$ cat src/rtl/me_search_ctrl_pkg.sv
// Shared constants, FSM state type and signed MV type for the integer-pel ME search controller.
package me_pkg;
  localparam int SR         = 4;
  localparam int ME_BLK     = 16;
  localparam int ME_BLK_PIX = 256;
  localparam int SAD_W      = 17;
  localparam int WIN        = ME_BLK + 2 * SR;
  localparam int REF_AW     = 10;
  localparam int MV_W       = 4;
  localparam int COST_W     = 20;

  typedef enum logic [2:0] {
    ST_IDLE,
    ST_START,
    ST_STREAM,
    ST_DRAIN,
    ST_CMP,
    ST_RESULT
  } me_state_e;

  typedef logic signed [MV_W-1:0] mv_t;

  // Magnitude of a MV component; -SR still fits because the result is unsigned.
  function automatic logic [MV_W-1:0] mv_mag(input mv_t m);
    return m[MV_W-1] ? MV_W'(-m) : MV_W'(m);
  endfunction
endpackage

$ cat src/rtl/me_search_ctrl_if.sv
// Command, SRAM read, SAD engine and result signals of the ME search controller.
interface me_search_ctrl_if;
  import me_pkg::*;

  logic                  cmd_valid;
  logic                  cmd_ready;
  logic [7:0]            lambda;
  logic [7:0]            cur_rd_addr;
  logic [7:0]            cur_rd_data;
  logic [REF_AW-1:0]     ref_rd_addr;
  logic [7:0]            ref_rd_data;
  logic                  sad_start;
  logic [7:0]            sad_cur_pixel;
  logic [7:0]            sad_ref_pixel;
  logic                  sad_in_valid;
  logic                  sad_done;
  logic [SAD_W-1:0]      sad_value;
  logic                  result_valid;
  logic                  result_ready;
  mv_t                   best_mv_x;
  mv_t                   best_mv_y;
  logic [COST_W-1:0]     best_cost;

  modport master (
    input  cmd_valid, lambda, cur_rd_data, ref_rd_data, sad_done, sad_value, result_ready,
    output cmd_ready, cur_rd_addr, ref_rd_addr, sad_start, sad_cur_pixel, sad_ref_pixel,
           sad_in_valid, result_valid, best_mv_x, best_mv_y, best_cost
  );

  modport slave (
    output cmd_valid, lambda, cur_rd_data, ref_rd_data, sad_done, sad_value, result_ready,
    input  cmd_ready, cur_rd_addr, ref_rd_addr, sad_start, sad_cur_pixel, sad_ref_pixel,
           sad_in_valid, result_valid, best_mv_x, best_mv_y, best_cost
  );
endinterface

$ cat src/rtl/me_search_ctrl_ref_addr_gen.sv
// Pixel counter plus current-block / reference-window address generation for one candidate.
// Addresses and the last flag are forced to zero whenever streaming is not enabled.
module me_ref_addr_gen
  import me_pkg::*;
(
  input  logic              clk,
  input  logic              rst_n,
  input  logic              clr_i,
  input  logic              en_i,
  input  mv_t               u_i,
  input  mv_t               v_i,
  output logic [7:0]        cur_addr_o,
  output logic [REF_AW-1:0] ref_addr_o,
  output logic              last_o
);
  logic [7:0]        p_q, p_d;
  logic [3:0]        row, col;
  logic [REF_AW-1:0] ref_y, ref_x, ref_lin;

  always_comb begin
    p_d = p_q;
    if (clr_i) begin
      p_d = '0;
    end else if (en_i) begin
      p_d = p_q + 8'd1;
    end
  end

  always_ff @(posedge clk or negedge rst_n) begin
    if (!rst_n) begin
      p_q <= '0;
    end else begin
      p_q <= p_d;
    end
  end

  assign row = p_q[7:4];
  assign col = p_q[3:0];

  // u+SR and v+SR are always in [0, 2*SR], so the window coordinates are non-negative.
  assign ref_y   = REF_AW'(int'(v_i) + SR) + REF_AW'(row);
  assign ref_x   = REF_AW'(int'(u_i) + SR) + REF_AW'(col);
  assign ref_lin = ref_y * REF_AW'(WIN) + ref_x;

  assign cur_addr_o = en_i ? p_q : '0;
  assign ref_addr_o = en_i ? ref_lin : '0;
  assign last_o     = en_i && (p_q == 8'hFF);
endmodule

$ cat src/rtl/me_search_ctrl.sv
// Integer-pel full-search ME initiator: streams every candidate to the SAD engine, keeps the cheapest MV.
// Optional macro ME_RDO_COST_EN adds lambda*(|u|+|v|) to each candidate cost.
module me_search_ctrl
  import me_pkg::*;
(
  input  logic             clk,
  input  logic             rst_n,
  me_search_ctrl_if.master me_if
);
  me_state_e          state_q, state_d;
  mv_t                u_q, u_d, v_q, v_d;
  mv_t                best_x_q, best_x_d, best_y_q, best_y_d;
  logic [COST_W-1:0]  best_cost_q, best_cost_d, cost;
  logic [SAD_W-1:0]   sad_q, sad_d;
  logic               vld_q, vld_d;
  logic               cmd_ready, sad_start, result_valid;
  logic               addr_clr, stream_en, stream_last;
  logic [7:0]         cur_addr;
  logic [REF_AW-1:0]  ref_addr;

  me_ref_addr_gen u_addr_gen (
    .clk        (clk),
    .rst_n      (rst_n),
    .clr_i      (addr_clr),
    .en_i       (stream_en),
    .u_i        (u_q),
    .v_i        (v_q),
    .cur_addr_o (cur_addr),
    .ref_addr_o (ref_addr),
    .last_o     (stream_last)
  );

`ifdef ME_RDO_COST_EN
  localparam int MAG_W = $clog2(2 * SR) + 1;
  logic [7:0]         lambda_q, lambda_d;
  logic [MAG_W-1:0]   mag;
  logic [8+MAG_W-1:0] rdo;

  assign lambda_d = (state_q == ST_IDLE && me_if.cmd_valid) ? me_if.lambda : lambda_q;
  assign mag      = MAG_W'(mv_mag(u_q)) + MAG_W'(mv_mag(v_q));
  assign rdo      = (8 + MAG_W)'(lambda_q) * (8 + MAG_W)'(mag);
  assign cost     = COST_W'(sad_q) + COST_W'(rdo);

  always_ff @(posedge clk or negedge rst_n) begin
    if (!rst_n) begin
      lambda_q <= '0;
    end else begin
      lambda_q <= lambda_d;
    end
  end
`else
  logic unused_lambda;
  assign unused_lambda = ^me_if.lambda;
  assign cost          = COST_W'(sad_q);
`endif

  always_comb begin
    state_d      = state_q;
    u_d          = u_q;
    v_d          = v_q;
    best_x_d     = best_x_q;
    best_y_d     = best_y_q;
    best_cost_d  = best_cost_q;
    sad_d        = sad_q;
    cmd_ready    = 1'b0;
    sad_start    = 1'b0;
    result_valid = 1'b0;
    addr_clr     = 1'b0;
    stream_en    = 1'b0;
    unique case (state_q)
      ST_IDLE: begin
        cmd_ready = 1'b1;
        if (me_if.cmd_valid) begin
          u_d         = mv_t'(-SR);
          v_d         = mv_t'(-SR);
          best_cost_d = '1;
          state_d     = ST_START;
        end
      end
      ST_START: begin
        sad_start = 1'b1;
        addr_clr  = 1'b1;
        state_d   = ST_STREAM;
      end
      ST_STREAM: begin
        stream_en = 1'b1;
        if (stream_last) begin
          state_d = ST_DRAIN;
        end
      end
      ST_DRAIN: begin
        if (me_if.sad_done) begin
          sad_d   = me_if.sad_value;
          state_d = ST_CMP;
        end
      end
      ST_CMP: begin
        // Strict compare: on a tie the earlier candidate in raster order wins.
        if (cost < best_cost_q) begin
          best_cost_d = cost;
          best_x_d    = u_q;
          best_y_d    = v_q;
        end
        if (u_q == mv_t'(SR) && v_q == mv_t'(SR)) begin
          state_d = ST_RESULT;
        end else begin
          if (u_q == mv_t'(SR)) begin
            u_d = mv_t'(-SR);
            v_d = v_q + mv_t'(1);
          end else begin
            u_d = u_q + mv_t'(1);
          end
          state_d = ST_START;
        end
      end
      ST_RESULT: begin
        result_valid = 1'b1;
        if (me_if.result_ready) begin
          state_d = ST_IDLE;
        end
      end
      default: state_d = ST_IDLE;
    endcase
  end

  assign vld_d = stream_en;

  always_ff @(posedge clk or negedge rst_n) begin
    if (!rst_n) begin
      state_q     <= ST_IDLE;
      u_q         <= '0;
      v_q         <= '0;
      best_x_q    <= '0;
      best_y_q    <= '0;
      best_cost_q <= '0;
      sad_q       <= '0;
      vld_q       <= 1'b0;
    end else begin
      state_q     <= state_d;
      u_q         <= u_d;
      v_q         <= v_d;
      best_x_q    <= best_x_d;
      best_y_q    <= best_y_d;
      best_cost_q <= best_cost_d;
      sad_q       <= sad_d;
      vld_q       <= vld_d;
    end
  end

  // SRAM data lands one cycle after its address, so vld_q lines up with the read data.
  assign me_if.cmd_ready     = cmd_ready;
  assign me_if.sad_start     = sad_start;
  assign me_if.cur_rd_addr   = cur_addr;
  assign me_if.ref_rd_addr   = ref_addr;
  assign me_if.sad_in_valid  = vld_q;
  assign me_if.sad_cur_pixel = vld_q ? me_if.cur_rd_data : '0;
  assign me_if.sad_ref_pixel = vld_q ? me_if.ref_rd_data : '0;
  assign me_if.result_valid  = result_valid;
  assign me_if.best_mv_x     = best_x_q;
  assign me_if.best_mv_y     = best_y_q;
  assign me_if.best_cost     = best_cost_q;
endmodule

$ cat src/flat_wrapper.sv
// flat-port wrapper written by rule: the top's interface ports become plain ports
module me_search_ctrl_flat import me_pkg::*;
  (clk, rst_n, me_if_cmd_valid, me_if_lambda, me_if_cur_rd_data, me_if_ref_rd_data, me_if_sad_done, me_if_sad_value, me_if_result_ready, me_if_cmd_ready, me_if_cur_rd_addr, me_if_ref_rd_addr, me_if_sad_start, me_if_sad_cur_pixel, me_if_sad_ref_pixel, me_if_sad_in_valid, me_if_result_valid, me_if_best_mv_x, me_if_best_mv_y, me_if_best_cost);
  me_search_ctrl_if me_if_i ();
  input  logic clk;
  input  logic rst_n;
  input wire logic [$bits(me_if_i.cmd_valid)-1:0] me_if_cmd_valid;
  input wire logic [$bits(me_if_i.lambda)-1:0] me_if_lambda;
  input wire logic [$bits(me_if_i.cur_rd_data)-1:0] me_if_cur_rd_data;
  input wire logic [$bits(me_if_i.ref_rd_data)-1:0] me_if_ref_rd_data;
  input wire logic [$bits(me_if_i.sad_done)-1:0] me_if_sad_done;
  input wire logic [$bits(me_if_i.sad_value)-1:0] me_if_sad_value;
  input wire logic [$bits(me_if_i.result_ready)-1:0] me_if_result_ready;
  output wire logic [$bits(me_if_i.cmd_ready)-1:0] me_if_cmd_ready;
  output wire logic [$bits(me_if_i.cur_rd_addr)-1:0] me_if_cur_rd_addr;
  output wire logic [$bits(me_if_i.ref_rd_addr)-1:0] me_if_ref_rd_addr;
  output wire logic [$bits(me_if_i.sad_start)-1:0] me_if_sad_start;
  output wire logic [$bits(me_if_i.sad_cur_pixel)-1:0] me_if_sad_cur_pixel;
  output wire logic [$bits(me_if_i.sad_ref_pixel)-1:0] me_if_sad_ref_pixel;
  output wire logic [$bits(me_if_i.sad_in_valid)-1:0] me_if_sad_in_valid;
  output wire logic [$bits(me_if_i.result_valid)-1:0] me_if_result_valid;
  output wire logic [$bits(me_if_i.best_mv_x)-1:0] me_if_best_mv_x;
  output wire logic [$bits(me_if_i.best_mv_y)-1:0] me_if_best_mv_y;
  output wire logic [$bits(me_if_i.best_cost)-1:0] me_if_best_cost;
  assign me_if_i.cmd_valid = me_if_cmd_valid;
  assign me_if_i.lambda = me_if_lambda;
  assign me_if_i.cur_rd_data = me_if_cur_rd_data;
  assign me_if_i.ref_rd_data = me_if_ref_rd_data;
  assign me_if_i.sad_done = me_if_sad_done;
  assign me_if_i.sad_value = me_if_sad_value;
  assign me_if_i.result_ready = me_if_result_ready;
  assign me_if_cmd_ready = me_if_i.cmd_ready;
  assign me_if_cur_rd_addr = me_if_i.cur_rd_addr;
  assign me_if_ref_rd_addr = me_if_i.ref_rd_addr;
  assign me_if_sad_start = me_if_i.sad_start;
  assign me_if_sad_cur_pixel = me_if_i.sad_cur_pixel;
  assign me_if_sad_ref_pixel = me_if_i.sad_ref_pixel;
  assign me_if_sad_in_valid = me_if_i.sad_in_valid;
  assign me_if_result_valid = me_if_i.result_valid;
  assign me_if_best_mv_x = me_if_i.best_mv_x;
  assign me_if_best_mv_y = me_if_i.best_mv_y;
  assign me_if_best_cost = me_if_i.best_cost;
  me_search_ctrl u_core (.clk(clk), .rst_n(rst_n), .me_if(me_if_i));
endmodule
$ cat config.mk
export PLATFORM = asap7
export DESIGN_NAME = me_search_ctrl_flat
export DESIGN_NICKNAME = d
export VERILOG_FILES = /design/src/rtl/me_search_ctrl_pkg.sv /design/src/rtl/me_search_ctrl_if.sv /design/src/rtl/me_search_ctrl_ref_addr_gen.sv /design/src/rtl/me_search_ctrl.sv /design/src/flat_wrapper.sv
export SDC_FILE = /design/constraint.sdc
export NUM_CORES = 1
export LEC_CHECK = 0
export ABC_CLOCK_PERIOD_IN_PS = 533
export BUFFER_PORTS_ARGS = -buffer_cell BUFx4_ASAP7_75t_R
export CORE_MARGIN = 1.5
export CORE_UTILIZATION = 50
export CORNER = TC
export DETAILED_ROUTE_END_ITERATION = 16
export PLACE_DENSITY_LB_ADDON = 0.08
export SLEW_MARGIN = 10
export SYNTH_ARGS = -nofsm -noshare
export SYNTH_HDL_FRONTEND = slang
export SYNTH_SLANG_ARGS = --single-unit
export TNS_END_PERCENT = 5
$ cat constraint.sdc
# times in ps, capacitances in fF
create_clock -name clk -period 533 [get_ports clk]
set_input_delay 79.95 -clock clk [delete_from_list [all_inputs] [get_ports clk]]
set_output_delay 79.95 -clock clk [all_outputs]
set_load 0.5 [all_outputs]
==> summary.md <==
| Metric | Value |
|---|---|
| Synth Register Bits | `63` |
| Combinational share of power | `47.1%` |
| Worst Path Required | `453 ps` |
| Max Cap Viol | `0` |
| Remaining DRCs | `0` |
| Number of global-route vias before repair | `4283` |
| CP Class | `reg -> out` |
| Final setup margin | `-35.2 ps` |
| Clock transition at the registers of the reported paths | `22 ps` |
| Commonest cells after routing, fill and taps aside | `BUFx4, DFFASRHQNx1, TIEHIx1, INVx1, NOR2x1` |
| Pins Over Slew Limit | `0` |
| Achievable frequency | `1760 MHz` |
| Clock root buffer | `BUFx4` |
| Die Area | `205 um2` |
| Largest net degree at the start of global routing | `64` |
| Remaining global-route overflow | `0` |
| CP Data Arrival Time | `488 ps` |
| Worst setup SP type | `register` |
| Setup Total Neg Slack | `-119 ps` |
| ANT cells | `0` |
| Initial Util | `51.3%` |
| Status | `finished with violations` |
| YS warnings | `1` |
| Sequential fraction of the synthesis area | `37.3%` |
| Vias | `4666` |
| CTS tree | `done` |
| GR Util All Layers | `7.63%` |
| Net load switching power | `248 uW` |
| Leakage | `0.0743 uW` |
| Nets | `684` |
| RSZ-0062 raised after global routing | `true` |
| Syn_area_per_cell | `0.137 um2` |
| Core Area | `125 um2` |
| Net Sw Frac | `36.0%` |
| Placer Congestion | `0.531` |
| Vias per cell | `6.46` |
| Int Power | `441 uW` |
| Clock skew | `4.07 ps` |
| Share of layout cells above drive strength 1 | `39.4%` |
| Tot Pwr | `689 uW` |
| Synth async-reset ratio | `100%` |
| Clock network fraction of total power | `16.5%` |
| Width of the chip | `14.3 um` |
| DRT Pass-1 Iters | `3` |
| Skew-Pair Late Insertion Delay | `63 ps` |
| Area added between synthesis and finish | `26.7%` |
| Final Hold Fails | `0` |
| CP max FO | `3` |
| Final instance area | `81.2 um2` |
| Commonest non-fill, non-tap cell in the layout | `BUFx4` |
| DRT Wirelength | `1.27 mm` |
| Filler cell count | `698` |
| First-pass GRT wire length | `2.09 mm` |
| Post-synthesis cell count | `468` |
| PD cells | `8490 nW/um2` |
| Num CTS Buffers | `9` |
| CP Capture Type | `output pin` |
| Post-DP HPWL | `1.01 mm` |
| Peak VDD IR | `4650 uV` |
| R2R Setup Slk | `95 ps` |
| Dominant synthesized flop cell | `DFFASRHQNx1` |
| Least-Margin Pin Slew | `202 ps` |
| I/O Buffers | `103` |
| Synthesized area | `64.1 um2` |
| Max H-tree Level | `3` |
| Ports | `112` |
| Final worst path period share | `107%` |
| Library cells used by synthesis | `46` |
| Setup violators final | `4` |
| Hold_ws | `28.5 ps` |
| DRT iter0 DRCs | `186` |
| M2 Wirelength | `493 um` |
| Flop pwr share | `36.5%` |
| Min Clock Period, post-route | `568 ps` |
| Slew HR | `36.8%` |
| Die Ht | `14.3 um` |
| Antenna viol nets, final | `0` |
| Failing checks | `negative setup slack` |
| M4 wire length | `123 um` |
| M3 wire len | `624 um` |
| Maximum clock insertion buffer count | `2` |
| Type of the tightest min-delay check | `in -> async` |
| Post-Place Cell Area | `78.5 um2` |
| Cell row count | `41` |
| DR WL/cell | `1.76 um` |
| Number of clock sinks | `63` |
==> power groups by stage <==
stage | clock, uW | combinational, uW | sequential (uW)
2_1_floorplan | 0 | 247 | 239
3_3_place_gp | 0 | 319 | 254
3_5_place_dp | 0 | 324 | 254
4_1_cts | 115 | 328 | 251
5_1_grt | 120 | 343 | 255
6_report | 114 | 324 | 251
==> Yosys cell counts, types with 4 or more instances <==
master / number / share of area, %
DFFASRHQNx1: 63 / 37
INVx1: 54 / 3.7
NOR2x1: 34 / 4.6
AO21x1: 33 / 4.5
AND2x2: 32 / 4.4
NAND2x1: 28 / 3.8
AND3x1: 22 / 3.0
AOI22x1: 20 / 4.5
XNOR2x2: 20 / 5.0
BUFx2: 18 / 2.0
OA21x2: 17 / 2.7
OR3x1: 15 / 2.0
OR2x2: 12 / 1.6
BUFx3: 10 / 1.4
OR4x1: 10 / 1.6
OAI21x1: 8 / 1.5
XOR2x2: 6 / 1.5
AND4x1: 5 / 0.80
AO221x1: 5 / 1.1
AO22x1: 5 / 1.0
BUFx6f: 5 / 1.1
MAJx2: 4 / 0.82
NOR3x1: 4 / 1.0
==> routing by layer <==
metal / vias to the layer above / track usage, % / share of wire, %
M1: 1830 / - / -
M2: 2537 / 17.5 / 39
M3: 262 / 14.9 / 49
M4: 37 / 3.31 / 9.7
M5: 0 / 1.69 / 2.1
M6: 0 / 0 / 0
M7: - / 0 / 0
==> through the flow <==
step | std cells | setup slack [ps] | util, %
after floorplan | 530 | 10.9 | -
after global placement | 701 | 24.0 | 62.8
after detailed placement | 701 | 15.7 | 62.8
after CTS | 722 | -37.4 | 64.9
after global routing | 722 | -51.2 | 65.0
final | 722 | -35.2 | 65.0
==> worst max-delay path, cell delays in order, from the launching register on <==
cell         delay, ps
DFFASRHQNx1         62
OR2x2               29
MAJx2               32
AND3x4              31
OR2x2               24
XNOR2x2             29
AND2x4              20
FAx1                30
INVx1               21
FAx1                38
XNOR2x2             44
XNOR2x2             29
AND2x4              18
BUFx6f              15
==> flip-flops by register name, summed over array words and instances, names as in the netlist <==
signal / flops
u_core.state_q: 3
u_core.sad_q: 17
u_core.u_addr_gen.p_q: 8
u_core.me_if.sad_in_valid: 1
u_core.u_q: 4
u_core.me_if.best_mv_x: 4
u_core.v_q: 4
u_core.me_if.best_cost: 18
u_core.me_if.best_mv_y: 4
==> cell type report <==
| cell class | count | area [um2] | share of cell area [%] |
|---|---|---|---|
| Tap cell | 82 | 2.39 | 2.94 |
| Timing Repair Buffer | 129 | 13.0 | 16.0 |
| Clock inverter | 3 | 0.262 | 0.323 |
| Inverter | 56 | 2.48 | 3.05 |
| Sequential cell | 63 | 23.9 | 29.4 |
| Multi-Input combinational cell | 313 | 34.8 | 42.8 |
| Clock buffer | 13 | 1.68 | 2.07 |
| Tie cell | 63 | 2.76 | 3.39 |
==> path summary, 6_finish.rpt <==
check | startpoint | endpoint | cells past startpoint
setup / recovery | u_core.u_q[0] | me_if_ref_rd_addr[6] | 13
hold / removal | rst_n | u_core.sad_q[12] | 1
setup reg to reg | u_core.sad_q[14] | u_core.me_if.best_cost[3] | 9
hold reg to reg | u_core.me_if.best_cost[2] | u_core.me_if.best_cost[2] | 1
max in group asynchronous | rst_n | u_core.u_addr_gen.p_q[2] | 1
min in group clk | me_if_sad_value[1] | u_core.sad_q[1] | 2
==> repair_timing <==
| item | 4_1_cts | 5_1_grt |
|---|---|---|
| resized for setup | 8 | 2 |
| pin swaps | 18 | 2 |
| endpoints found under the setup margin | 5 | 5 |
| setup buffers | 5 | 0 |
| hold buffers | 0 | 0 |
==> kinds of logic after synthesis <==
group,Yosys count,share of synthesized area [%]
AO/OA/AOI/OAI,108,20.5
flip-flops,63,37.3
adder cells (fa/ha/maj),7,1.77
other,1,0.0682
buffers and inverters,91,8.78
AND/OR/NAND/NOR,169,24.3
XOR/XNOR,29,7.32
Note: power is estimated with default switching activity, not from simulation.
